[config.mk]
export PLATFORM = ihp-sg13g2
export DESIGN_NAME = fetch_gshare_unit
export DESIGN_NICKNAME = d
export VERILOG_FILES = /design/src/rtl/cpu_pkg.sv /design/src/rtl/gshare_pht.sv /design/src/rtl/fetch_gshare_unit.sv
export SDC_FILE = /design/constraint.sdc
export NUM_CORES = 1
export LEC_CHECK = 0
export BUFFER_PORTS_ARGS = -buffer_cell sg13g2_buf_2
export CELL_PAD_IN_SITES_DETAIL_PLACEMENT = 0
export CELL_PAD_IN_SITES_GLOBAL_PLACEMENT = 1
export CORE_ASPECT_RATIO = 0.6
export CORE_MARGIN = 18
export CORE_UTILIZATION = 40
export DETAILED_ROUTE_END_ITERATION = 10
export PLACE_DENSITY_LB_ADDON = 0.1
export SLEW_MARGIN = 10
export SYNTH_ARGS = -nofsm -noshare
export SYNTH_HDL_FRONTEND = slang
export SYNTH_SLANG_ARGS = --single-unit
[constraint.sdc]
create_clock -name clk -period 2.16 [get_ports clk]
set_input_delay 0.216 -clock clk [delete_from_list [all_inputs] [get_ports clk]]
set_output_delay 0.216 -clock clk [all_outputs]
set_load 0.02 [all_outputs]
[src/rtl/cpu_pkg.sv]
// cpu_pkg: shared fetch-stage definitions (default widths, opcodes, predictor counter type).
package cpu_pkg;
    localparam int DEF_PC_W    = 16;
    localparam int DEF_INSTR_W = 18;
    localparam int DEF_GHR_W   = 3;
    localparam logic [5:0] OP_JMP = 6'h30;
    localparam logic [5:0] OP_BEQ = 6'h31;
    localparam logic [5:0] OP_BNE = 6'h32;
    typedef logic [1:0] ctr_t;
    localparam ctr_t CTR_RESET = 2'b01;
endpackage

[src/rtl/gshare_pht.sv]
// gshare_pht: table of 2-bit saturating counters, one combinational read port and one update port.
// Ports: clk, reset (sync, active-high); rd_index -> rd_taken (counter MSB);
//        upd_valid/upd_index/upd_taken train one counter per cycle.
// A read that shares an index with a same-cycle update returns the old counter.
module gshare_pht
    import cpu_pkg::*;
#(
    parameter int IDX_W = DEF_GHR_W
) (
    input  logic             clk,
    input  logic             reset,
    input  logic [IDX_W-1:0] rd_index,
    output logic             rd_taken,
    input  logic             upd_valid,
    input  logic [IDX_W-1:0] upd_index,
    input  logic             upd_taken
);
    ctr_t tbl [2**IDX_W];
    ctr_t cur;

    assign rd_taken = tbl[rd_index][1];
    assign cur      = tbl[upd_index];

    always_ff @(posedge clk) begin
        if (reset) begin
            for (int i = 0; i < 2**IDX_W; i++) tbl[i] <= CTR_RESET;
        end else if (upd_valid) begin
            tbl[upd_index] <= upd_taken ? (cur == 2'd3 ? cur : cur + 2'd1)
                                        : (cur == 2'd0 ? cur : cur - 2'd1);
        end
    end
endmodule

[src/rtl/fetch_gshare_unit.sv]
// fetch_gshare_unit: fetch stage with PC, instruction memory read and 2-bit-counter next-PC prediction.
// Ports: clk, reset (sync, active-high), Dstall holds the PC;
//        imem_addr/imem_data combinational instruction read;
//        upd_* branch resolution from execute (trains predictor, redirects on mispredict);
//        Finstruction, Finstruction_increment, Fpc, xorout, Fpredict_taken, Fflush to the F/D register.
// Macro GSHARE_EN: index = PC ^ global history; undefined gives a bimodal PC-indexed predictor.
module fetch_gshare_unit
    import cpu_pkg::*;
#(
    parameter int PC_W    = DEF_PC_W,
    parameter int INSTR_W = DEF_INSTR_W,
    parameter int GHR_W   = DEF_GHR_W
) (
    input  logic               clk,
    input  logic               reset,
    input  logic               Dstall,
    output logic [PC_W-1:0]    imem_addr,
    input  logic [INSTR_W-1:0] imem_data,
    input  logic               upd_valid,
    input  logic [GHR_W-1:0]   upd_index,
    input  logic               upd_taken,
    input  logic               upd_mispredict,
    input  logic [PC_W-1:0]    upd_target,
    output logic [INSTR_W-1:0] Finstruction,
    output logic [PC_W-1:0]    Finstruction_increment,
    output logic [PC_W-1:0]    Fpc,
    output logic [GHR_W-1:0]   xorout,
    output logic               Fpredict_taken,
    output logic               Fflush
);
    logic [PC_W-1:0]  pc, pc_next, br_tgt, jmp_tgt;
    logic [GHR_W-1:0] ghr;
    logic [5:0]       opcode;
    logic             is_jmp, is_br, pht_taken, redirect;

    assign opcode   = imem_data[INSTR_W-1 -: 6];
    assign is_jmp   = opcode == OP_JMP;
    assign is_br    = opcode == OP_BEQ || opcode == OP_BNE;
    assign redirect = upd_valid & upd_mispredict;

    assign Fpc                    = pc;
    assign imem_addr              = pc;
    assign Finstruction           = imem_data;
    assign Finstruction_increment = pc + PC_W'(1);
    assign xorout                 = pc[GHR_W-1:0] ^ ghr;
    assign Fpredict_taken         = is_jmp | (is_br & pht_taken);
    assign Fflush                 = redirect & ~reset;

    // Jumps stay within the current 4K-word page; branch offsets are signed 4-bit.
    assign jmp_tgt = {pc[PC_W-1:12], imem_data[11:0]};
    assign br_tgt  = Finstruction_increment + {{(PC_W-4){imem_data[3]}}, imem_data[3:0]};

    always_comb begin
        pc_next = reset          ? '0 :
                  redirect       ? upd_target :
                  Dstall         ? pc :
                  Fpredict_taken ? (is_jmp ? jmp_tgt : br_tgt) :
                                   Finstruction_increment;
    end

    always_ff @(posedge clk) begin
        pc <= pc_next;
    end

`ifdef GSHARE_EN
    // History shifts only on resolution, never speculatively at fetch.
    always_ff @(posedge clk) begin
        if (reset)          ghr <= '0;
        else if (upd_valid) ghr <= {ghr[GHR_W-2:0], upd_taken};
    end
`else
    assign ghr = '0;
`endif

    gshare_pht #(.IDX_W(GHR_W)) u_pht (
        .clk       (clk),
        .reset     (reset),
        .rd_index  (xorout),
        .rd_taken  (pht_taken),
        .upd_valid (upd_valid),
        .upd_index (upd_index),
        .upd_taken (upd_taken)
    );
endmodule

Yosys cells after proc, flatten, opt, wreduce, memory -nomap -nowiden
Memories as Yosys holds them, arrays and structs flattened. A register that Yosys moved wholly into a read port is not among the register bits.
Index checks and enable logic that the tools add are counted.
{"block": "totals", "word_cells": 39, "mem_bits_ro": 0, "regBits": 16, "n_memories": 1, "latch_bits": 0, "mem_bits_rw": 16}
{"block": "op_classes", "mux": 17, "magnitude_cmp": 0, "div_mod_pow": 0, "n_bitwise": 5, "mul": 0, "n_eq_ne": 6, "reduce_logical": 4, "shift": 0, "add_sub_neg": 4}
{"name": "u_pht.tbl", "depth": 8, "word_bits": 2, "rd": 2, "rd_clocked_by_memory_dff": 1, "write_ports": 8, "line": "gshare_pht.sv:18", "text": "ctr_t tbl [2**IDX_W];"}
{"cell": "2-to-1 mux 16 bit", "n": 4}
{"cell": "equality test 6 bit, second input constant", "n": 3}
{"cell": "adder 16 x 1 -> 16 bit, second input constant", "n": 1}
{"cell": "adder 16 bit", "n": 1}
{"cell": "2-to-1 mux 3 bit", "n": 3}
{"cell": "2-to-1 mux 2 bit", "n": 4}
{"cell": "2-to-1 mux 1 bit", "n": 6}
{"cell": "bitwise AND 1 bit", "n": 3}
{"cell": "!= test 3 x 2 -> 1 bit, second input constant", "n": 1}
{"cell": "adder 2 x 1 -> 2 bit, second input constant", "n": 1}
{"cell": "equality test 2 bit, second input constant", "n": 1}
{"cell": "logical NOT 2 bit", "n": 1}
{"cell": "!= test 2 x 1 -> 1 bit, second input constant", "n": 1}
{"cell": "AND reduction 2 bit", "n": 1}
{"cell": "OR reduction 2 bit", "n": 1}
{"cell": "subtractor 2 x 1 -> 2 bit, second input constant", "n": 1}
{"cell": "logical OR 1 bit", "n": 1}
{"cell": "NOT 1 bit", "n": 1}
{"cell": "bitwise OR 1 bit", "n": 1}

Depth between registers and ports, before layout
Gate-level depths: netlist of the first run.
{"block": "depth", "depth_word": 9, "depth_mapped": 11, "ltp_nobuf": 8}

Modules after synthesis
From an unflattened synthesis of the first run, not the netlist that was laid out.
{"block": "unflattened", "cells_unflattened": 433, "hier_area_um2": 5711.5}
{"mod": "fetch_gshare_unit", "n_inst": 1, "cells_each": 349, "area_per_inst_um2": 4016.9}
{"mod": "gshare_pht", "n_inst": 1, "cells_each": 84, "area_per_inst_um2": 1694.6}

Least setup slack after synthesis of the first run
Ideal clock, no wire load.
{"block": "synth_path", "path_type": "register to register", "start": "register pc[3], in the netlist Fpc[3]", "end": "register pc[12], in the netlist Fpc[12]", "setup_ns": 0.138, "slack_ns": 0.433, "synth_period_minus_slack_ns": 1.727, "arrival_time_ns": 1.589, "t_required_ns": 2.022, "stages_incl_launch_ff": 11, "cell_sequence": "dfrbpq_1 -> buf_16 -> and4_1 -> buf_8 -> and3_1 -> buf_2 -> xnor2_1 -> nand3_1 -> o21ai_1 -> mux2_1 -> a221oi_1"}
{"block": "synth_between", "elab_chain_cells": 6}
{"item": "start: declaration", "line": "fetch_gshare_unit.sv:31", "text": "logic [PC_W-1:0] pc, pc_next, br_tgt, jmp_tgt;"}
{"item": "start signal: assignment", "line": "fetch_gshare_unit.sv:62", "text": "pc <= pc_next;"}
{"item": "adder 16 x 1 -> 16 bit", "line": "fetch_gshare_unit.sv:44", "text": "assign Finstruction_increment = pc + PC_W'(1);"}
{"item": "net Finstruction_increment[11]", "line": "fetch_gshare_unit.sv:25", "text": "output logic [PC_W-1:0] Finstruction_increment,"}
{"item": "adder 16 bit", "line": "fetch_gshare_unit.sv:51", "text": "assign br_tgt = Finstruction_increment + {{(PC_W-4){imem_data[3]}}, imem_data[3:0]};"}
{"item": "2-to-1 mux 16 bit (2 in a row)", "line": "fetch_gshare_unit.sv:57", "text": "Fpredict_taken ? (is_jmp ? jmp_tgt : br_tgt) :"}
{"item": "2-to-1 mux 16 bit", "line": "fetch_gshare_unit.sv:56", "text": "Dstall ? pc :"}
{"item": "2-to-1 mux 16 bit", "line": "fetch_gshare_unit.sv:55", "text": "redirect ? upd_target :"}
The timed path passes the listed nets, and every way through them passes these cells. The select of a mux whose other input is x is not followed.
A chain may end at the register's enable or synchronous reset.

Final worst setup path of the first run
{"block": "layout_path", "start": "register pc[2], in the netlist Fpc[2]", "end": "register pc[9], in the netlist Fpc[9]"}
{"block": "layout_between", "elab_chain_cells": 6}
{"item": "adder 16 x 1 -> 16 bit (*)", "line": "fetch_gshare_unit.sv:44"}
{"item": "adder 16 bit", "line": "fetch_gshare_unit.sv:51"}
{"item": "2-to-1 mux 16 bit", "line": "fetch_gshare_unit.sv:57"}
{"item": "2-to-1 mux 16 bit (*)", "line": "fetch_gshare_unit.sv:57"}
{"item": "2-to-1 mux 16 bit (*)", "line": "fetch_gshare_unit.sv:56"}
{"item": "2-to-1 mux 16 bit (*)", "line": "fetch_gshare_unit.sv:55"}
Mark *: on every way between the ends. The rest lies on a longest branch, timed or not. The select of a mux whose other input is x is not followed.

==> results of run 1 <==
[routing by layer]
| layer | track usage, % | part of all wire [%] | up-vias |
|---|---|---|---|
| Metal5 | 0 | 0 | - |
| Metal4 | 0 | 1.4 | 0 |
| Metal3 | 18.1 | 55 | 55 |
| Metal2 | 17.8 | 44 | 1616 |
| Metal1 | - | - | 1813 |
[logic make-up after synthesis]
family | after synthesis | share of synthesized area, %
AND/OR/NAND/NOR | 185 | 26.0
AO/OA/AOI/OAI | 109 | 18.8
buffers and inverters | 97 | 16.1
flip-flops | 35 | 27.4
XOR/XNOR | 22 | 5.10
multiplexers | 17 | 6.52
other | 1 | 0.116
[area by class of cell]
| type | count | area [µm²] | share of cell area (%) |
|---|---|---|---|
| Tie cell | 35 | 254 | 3.57 |
| Sequential cell | 35 | 1710 | 24.1 |
| Inverter | 16 | 92.5 | 1.30 |
| Clock inverter | 5 | 27.2 | 0.382 |
| Multi-Input combinational cell | 333 | 3530 | 49.6 |
| Clock buffer | 9 | 212 | 2.98 |
| Timing Repair Buffer | 149 | 1290 | 18.1 |
[power by group]
| group | internal [mW] | switching [mW] |
|---|---|---|
| Combinational | 0.154 | 0.240 |
| Sequential | 0.899 | 0.0205 |
| Clock | 0.313 | 0.213 |
| Total | 1.37 | 0.473 |
[through the flow]
stage / std cells / utilization, % / worst slack (ps)
after floorplan: 500 / - / 433
after global placement: 568 / 45.3 / 383
after detailed placement: 568 / 45.3 / 325
after CTS: 582 / 46.9 / 314
after global routing: 582 / 46.9 / 133
final: 582 / 46.9 / 283
[registers in the layout, indices dropped and copies added, names as in the netlist, named ones only]
name	flops
u_pht.tbl	16
Fpc	16
[placed cells by master, fill, tap and decap left out, drive strengths merged, types with 17 or more instances in the layout]
cell,instances
a21oi,26
a221oi,26
buf,158
dfrbpq,35
inv,21
nand2,59
nor2,40
nor3,17
o21ai,43
tiehi,35
[synthesized netlist by cell type (2+ instances only)]
cell type / instances / area (µm²)
buf_4: 10 / 145
mux2_1: 12 / 218
nand3_1: 14 / 127
nand2_1: 58 / 421
a21oi_1: 26 / 236
a221oi_1: 26 / 377
nor3_1: 16 / 145
dfrbpq_1: 35 / 1710
and4_1: 5 / 72.6
nand2b_1: 7 / 63.5
and3_1: 6 / 76.2
nand4_1: 5 / 54.4
inv_1: 15 / 81.6
nor2_1: 40 / 290
mux4_1: 5 / 191
nor4_2: 2 / 43.5
a22oi_1: 4 / 43.4
buf_8: 13 / 307
and2_1: 14 / 127
xnor2_1: 14 / 203
xor2_1: 8 / 116
nand3b_1: 2 / 25.4
nor4_1: 4 / 43.5
or2_1: 4 / 36.3
o21ai_1: 43 / 390
buf_1: 56 / 406
a21o_1: 10 / 127
[worst max-delay path by stage]
stage / start / endpoint / slack, ps / depth (start not counted)
after floorplan: Fpc[3] / Fpc[12] / 430 / 10
after global placement: Fpc[2] / Fpc[12] / 380 / 8
after detailed placement: Fpc[2] / Fpc[9] / 320 / 8
after CTS: Fpc[2] / Fpc[9] / 310 / 8
after global routing: Fpc[6] / Fpc[14] / 130 / 6
final: Fpc[2] / Fpc[9] / 280 / 8
[worst max-delay path: cells and delay by family (launching register included)]
family,cells,cell delay (ps)
compound gates,3,650
flops,1,190
mux,1,150
simple gates,2,370
buf+inv,2,370
==> impl_metrics.yaml, run 1 <==
run_status:
  outcome: "finished clean"
timing:
  max-slew-margin-rel_pct: 83.5
  fin_crit_sh_pct: 86.9
  slew_viol_final: 0
  fin_worst_hold_slack_ps: 222
  fmax_mhz: 533
  rsz0062_at_grt: "false"
  setup_tns_ps: 0
  hold_violations: 0
  worstMarginPinSlew_ps: 415
  drv_fanout: 0
  skew_ps: 4.69
  period_needed_ps: 1880
  setup_viol: 0
clocking:
  cts_sinks: 35
  htree_num_levels: 3
  cts_buffers: 9
  clk_latency_ps: 180
  clock_path_buffers: 2
  cts.repair.resized: 0
  cts_tree: "built"
  clk_pin_slew_ps: 30
  clock-root-buffer: "buf_8"
  cts_setup_buffers: 0
  holdBufCountCts: 0
floorplan:
  dieArea_um2: 26200
  io_pins: 114
  initial_core_util_pct: 41.2
  core_area_um2: 15200
  rows: 25
  dieWidth_um: 197
  tapCellCount: 0
  die-height_um: 133
yosys:
  synth_cell_types: 39
  synth_seq_cells: 35
  yosysSeqAreaShare_pct: 27.4
  yosysWarnings: 1
  synth.cell_area_um2: 6260
  syn_inst: 466
  synth_flop_cell: "dfrbpq_1"
  synth.avg_cell_area_um2: 13.4
global_route:
  grt_overflow: 0
  antenna_found_initial: 0
  grt_max_degree: 9
  grtUsageTotal_pct: 9.00
  grt_pass1_wl_um: 26300
  first_global_vias: 3737
placement:
  globalplace.congestion: 0.545
  port_buffers: 113
  dpl_cell_area_um2: 6880
  hpwl_um: 14700
worst_hold_path:
  worstHoldPathCells: 3
  hold_path_startpoint: "upd_target[6]"
  hold_class: "input port to flip-flop"
  min_to: "Fpc[6]"
setup_path:
  max_stage_delay_ps: 400
  start_kind: "flip-flop"
  slowest_stage: "a221oi_1"
  worst_r2r_path_depth: 8
  rr_startpoint: "Fpc[2]"
  worstSetupPathType: "flip-flop to flip-flop"
  crit_path_max_fanout: 8
  end_kind: "flip-flop"
  required_ps: 2200
  cp_cell_sequence: "buf_1, nor4_1, nor4_2, a221oi_1, buf_1, a22oi_1, mux2_1, a221oi_1"
  worstPathArrival_ps: 1910
  r2r_setup_slack_ps: 280
  r2r_end: "Fpc[9]"
routing:
  vias: 3484
  dr.pass1.iters: 4
  vias_per_cell: 5.99
  wl_metal4_um: 253
  routed-wl-metal3_um: 9770
  drtIter0Drc: 193
  route.detailed.drc: 0
  wire_per_inst_um: 30.5
  wl_metal2_um: 7720
  drt_wl_total_um: 17700
  drtAntennaViolNets: 0
layout:
  diodes: 0
  area_delta_synth_final_pct: 13.8
  fillerInstances: 970
  drive_gt1_share_pct: 22.5
  final_nets: 622
  fin_area_um2: 7120
power:
  total_power_mw: 1.84
  ir_drop_uv: 2270
  p_leak_nw: 530
  power_density_nw_per_um2: 258
run:
  cap_violations: 0
(Power assumes the default switching activity.)
==> inputs of run 2 (changes only) <==
ABC_AREA = 1   (was unset)
CORE_UTILIZATION = 39   (was 40)
==> run 2 against run 1 <==
Compared with the run above: synthesized cell count increased by 0.86%; largest cell class unchanged; register-to-register slack got worse by 240 ps; critical path depth increased by 14; clock power decreased by 0.8%; via count decreased by 3.4%; routed wire length decreased by 14%; utilization increased by 4.1 points; power increased by 3.8%; maximum frequency decreased by 11%.
==> impl_metrics.yaml, run 2 <==
placement:
  globalplace.congestion: 0.563
  port_buffers: 113
  dpl_cell_area_um2: 6610
  hpwl_um: 12500
  pre_cts_slack_ps: 39.2
  dp.cells: 600
clocking:
  clock_path_buffers: 2
  cts_buffers: 9
  clk_pin_slew_ps: 30
  clk_latency_ps: 180
  clock-root-buffer: "buf_8"
  cts_tree: "built"
  htree_num_levels: 3
  cts_sinks: 35
timing:
  fin_crit_sh_pct: 97.9
  skew_ps: 6.12
  rsz0062_at_grt: "true"
  hold_violations: 0
  setup_viol: 0
  slew_viol_final: 0
  worstMarginPinSlew_ps: 298
  period_needed_ps: 2110
  setup_slack_ps: 45.9
  max-slew-margin-rel_pct: 88.1
  fmax_mhz: 473
  drv_fanout: 0
routing:
  wire_per_inst_um: 24.0
  vias: 3365
  drt_wl_total_um: 15200
  highest_layer: "Metal4"
  drtIter0Drc: 186
  drtAntennaViolNets: 0
  route.detailed.drc: 0
  wl_metal2_um: 6960
  wl_metal4_um: 164
  dr.pass1.iters: 4
  routed-wl-metal3_um: 8060
  vias_per_cell: 5.32
power:
  pwr-share-comb_pct: 23.9
  total_power_mw: 1.91
  p_seq_share_pct: 48.8
  intPower_mw: 1.41
  power_density_nw_per_um2: 269
  p_leak_nw: 457
  p_sw_uw: 502
  clkPwrFrac_pct: 27.4
  ir_drop_uv: 4500
  p_sw_share_pct: 26.3
floorplan:
  dieArea_um2: 24400
  rows: 24
  dieWidth_um: 190
  tapCellCount: 0
  initial_core_util_pct: 39.8
  io_pins: 114
  core_area_um2: 13900
  die-height_um: 128
yosys:
  synthTopCellsByCount: "72 x nand2_1, 52 x inv_1, 48 x a21oi_1, 47 x o21ai_1, 43 x nor2_1"
  synth.cell_area_um2: 5540
  yosysSeqAreaShare_pct: 31.0
  synth_seq_cells: 35
  synth.avg_cell_area_um2: 11.8
  synth.most_common_cell: "nand2_1"
  yosysWarnings: 1
  yosys-top-cells-area: "dfrbpq_1 31%, nand2_1 9.4%, a21oi_1 7.9%, o21ai_1 7.7%, xnor2_1 6.6%"
  syn_inst: 470
  synth_cell_types: 34
  yosysTopAreaCellShare_pct: 31.0
  synth_flop_cell: "dfrbpq_1"
  yosysTopAreaCell: "dfrbpq_1"
layout:
  drive_gt1_share_pct: 26.4
  layoutNonFillerInstCount: 633
  final_nets: 671
  fin_area_um2: 7100
  final_common_cell: "buf_2"
  fillerInstances: 880
  mostFrequentLayoutCells: "117 x buf_2, 59 x nand2_1, 56 x inv_1"
  post-route-util_pct: 51.0
  diodes: 0
  area_delta_synth_final_pct: 28.2
global_route:
  first_global_vias: 3395
  grt_max_degree: 9
  grt_pass1_wl_um: 22200
  antenna_found_initial: 0
  grtUsageTotal_pct: 8.21
  grt_overflow: 0
setup_path:
  start_kind: "flip-flop"
  worstPathArrival_ps: 2170
  worstSetupPathType: "flip-flop to flip-flop"
  crit_path_max_fanout: 8
  worst_r2r_path_depth: 22
  end_kind: "flip-flop"
  required_ps: 2210
worst_hold_path:
  hold_class: "input port to flip-flop"
  worstHoldPathCells: 2
run_status:
  outcome: "finished clean"
run:
  cap_violations: 0
run 2: final timing paths:
check                   from              end  slack [ps]
min reg2reg  u_pht.tbl[4][0]  u_pht.tbl[4][0]         300
max reg2reg           Fpc[1]          Fpc[12]          50
min                    reset          Fpc[15]         210
max                   Fpc[1]          Fpc[12]          50
run 2: power by group through the flow:
stage               combinational, mW  clock, mW  sequential (mW)
global placement                0.423          0            0.936
finish                          0.456      0.522            0.931
global route                    0.499      0.564            0.935
detailed placement              0.423          0            0.937
CTS                             0.424      0.534            0.929
floorplan                       0.275          0            0.942
run 2: final cells by class:
cell class                 instances  area [µm²]  share of cell area [%]
clock inverter                     5        27.2                   0.383
multi-input combinational        331        3140                    44.1
sequential                        35        1720                    24.2
inverter                          53         292                    4.11
timing repair buffer             163        1440                    20.3
clock buffer                      11         227                    3.19
tie                               35         254                    3.58
run 2: worst max-delay path, stage by stage, from the launching register on:
cell and delay, ps:
dfrbpq_2 200, buf_8 90, xnor2_1 140, nor2_2 100, a21oi_2 50, o21ai_1 160
nand2_1 110, nand2_2 60, nand3_1 100, nand2_2 60, inv_1 40, nor2_2 60
nand2_1 60, nand2_2 50, nand3_1 90, nand2_2 60, nand3_1 110, buf_1 110
nand2_2 40, o21ai_1 60, o21ai_1 120, o21ai_1 60, a21oi_1 70
run 2: logic make-up after synthesis:
group / count (synthesis) / synth area share (%)
compound gates: 112 / 19.5
flops: 35 / 31.0
other cells: 1 / 0.131
simple gates: 189 / 28.1
xor+xnor: 30 / 7.86
buf+inv: 103 / 13.5
run 2: per-stage QoR:
stage	hold slack, ps	TNS, ps
6_report	212	0
3_5_place_dp	287	0
4_1_cts	206	0
3_3_place_gp	281	0
2_1_floorplan	266	0
5_1_grt	208	-586
run 2: repair_timing:
action / 4_1_cts / 5_1_grt
resized for setup: 0 / 29
endpoints found under the hold margin: 0 / 0
setup endpoints to repair: 0 / 6
setup buffers: 0 / 17
hold buffers: 0 / 0
run 2: metal layers:
layer   vias to the layer above  track usage [%]
Metal1                     1809                -
Metal2                     1511             17.2
Metal3                       45             15.8
Metal4                        0                0
Metal5                        -                0
==> inputs of run 3 (changes only) <==
CORE_ASPECT_RATIO = unset   (was 0.6)
==> run 3 against run 2 <==
Compared with the run above: first-iteration DRC count shrank 7.0%; sequential share of layout area shrank 0.17 points; register-to-register slack worse by 40 ps; sequential power decreased by 0.4%; die area fell by 1.2%; non-clock buffer count up 14; routed wire length is 2.5% lower; final cell count grew 2.2%; clock power down 35%; count of clock-buffer cells in the layout did not move; critical path depth down 2.
==> impl_metrics.yaml, run 3 (synthesis gave the netlist of run 2 again) <==
clocking:
  htree_num_levels: 3
  cts_sinks: 35
  clk_latency_ps: 230
  clock-root-buffer: "buf_4"
  clk_pin_slew_ps: 50
  cts_buffers: 9
  cts_tree: "built"
  holdBufCountCts: 0
  clock_path_buffers: 2
timing:
  skew_ps: 8.46
  drv_fanout: 0
  fmax_mhz: 465
  max-slew-margin-rel_pct: 83.6
  setup_viol: 0
  fin_worst_hold_slack_ps: 216
  hold_violations: 0
  rsz0062_at_grt: "true"
  worstMarginPinSlew_ps: 411
  period_needed_ps: 2150
  slew_viol_final: 0
  fin_crit_sh_pct: 99.6
floorplan:
  io_pins: 114
  dieArea_um2: 24100
  core_area_um2: 13900
  die-height_um: 155
  rows: 31
  tapCellCount: 0
  dieWidth_um: 155
  initial_core_util_pct: 39.9
layout:
  area_delta_synth_final_pct: 29.0
  diodes: 0
  final_nets: 685
  final_common_cell: "buf_2"
  drive_gt1_share_pct: 25.3
  multi_input_area_um2: 3130
  fillerInstances: 871
  fin_area_um2: 7140
  mostFrequentLayoutCells: "115 x buf_2, 60 x nand2_1, 59 x buf_1"
  post-route-util_pct: 51.4
  seq_area_um2: 1720
routing:
  vias_per_cell: 5.21
  vias: 3368
  dr.pass1.iters: 4
  routed-wl-metal3_um: 6410
  wire_per_inst_um: 22.9
  wl_metal2_um: 7980
  drtAntennaViolNets: 0
  drtIter0Drc: 173
  wl_metal4_um: 378
  drt_wl_total_um: 14800
  route.detailed.drc: 0
power:
  ir_drop_uv: 2880
  p_leak_nw: 452
  power_density_nw_per_um2: 243
global_route:
  antenna_found_initial: 0
  grt_overflow: 0
  grtUsagemetal4_pct: 0
  grt_use_metal3_pct: 12.7
  grtUsagemetal2_pct: 21.3
  grt_max_degree: 9
  grtUsageTotal_pct: 8.23
  first_global_vias: 3352
  grt_pass1_wl_um: 22300
  grt.busiest_layer: "Metal2"
setup_path:
  slowest_stage: "dfrbpq_2"
  crit_family: "simple AND/OR/NAND/NOR gates"
  start_kind: "flip-flop"
  worst-path-buf-inv: 1
  end_kind: "flip-flop"
  worstPathArrival_ps: 2250
  worstSetupPathType: "flip-flop to flip-flop"
  cp_common_cell: "nand3_1"
  cp_cell_sequence: "nand3_1, buf_1, nor2_2, nand3_1, nor2_2, nand2_2, nor2b_2, nand2_2, nor3_2, xor2_1, xnor2_1, nand3_1, nand2_2, nand3_1, nand2_1, nand2_1, nand3_1, nand2_1, nand2_2, a21oi_2"
  max_stage_delay_ps: 210
  required_ps: 2260
  crit_path_max_fanout: 5
placement:
  globalplace.congestion: 0.552
  hpwl_um: 11900
  dpl_cell_area_um2: 6600
  port_buffers: 113
run:
  cap_violations: 0
worst_hold_path:
  hold_class: "input port to flip-flop"
run_status:
  outcome: "finished clean"
[run 3: changes by cell type in the layout (fill, tap and decap cells not counted), sizes merged]
| cell | delta |
|---|---|
| buf | +14 |
[run 3: routing by layer]
layer,part of all wire (%),vias to the layer above
Metal5,0.25,-
Metal4,2.6,2
Metal3,43,55
Metal2,54,1467
Metal1,-,1844
[run 3: tightest hold or removal path: cells and delay by family]
| kind | cells | cell delay [ps] |
|---|---|---|
| AO/OA/AOI/OAI | 2 | 140 |
| buffers and inverters | 1 | 60 |
[run 3: area by class of cell]
type / instances / area share [%]
timing repair buffer: 177 / 22.0
tie: 35 / 3.56
multi-input combinational: 331 / 43.8
inverter: 53 / 4.06
sequential: 35 / 24.1
clock buffer: 11 / 2.03
clock inverter: 5 / 0.381
[run 3: path summary, 6_finish.rpt]
kind                endpoint             from  slack (ps)  cells past startpoint
max reg2reg          Fpc[15]           Fpc[1]           9                     20
min reg2reg  u_pht.tbl[5][0]  u_pht.tbl[5][0]         290                      2
min                  Fpc[12]   upd_target[12]         220                      3
max                  Fpc[15]           Fpc[1]           9                     20
[run 3: stage by stage]
| step | worst slack (ps) | power [mW] | cells | TNS, ps |
|---|---|---|---|---|
| floorplan | 8.08 | 1.22 | 504 | 0 |
| global placement | 69.4 | 1.35 | 599 | 0 |
| detailed placement | 43.9 | 1.36 | 599 | 0 |
| CTS | 27.8 | 1.71 | 615 | 0 |
| global route | -199 | 1.84 | 647 | -1130 |
| finish | 9.10 | 1.74 | 647 | 0 |
[run 3: repair_timing]
item,4_1_cts,5_1_grt
endpoints found under the setup margin,0,9
setup buffers,0,33
resized for setup,0,27
[run 3: where the power goes]
group	switching (mW)	internal [mW]
combinational	0.276	0.194
sequential	0.0263	0.901
clock	0.170	0.170
total	0.472	1.26
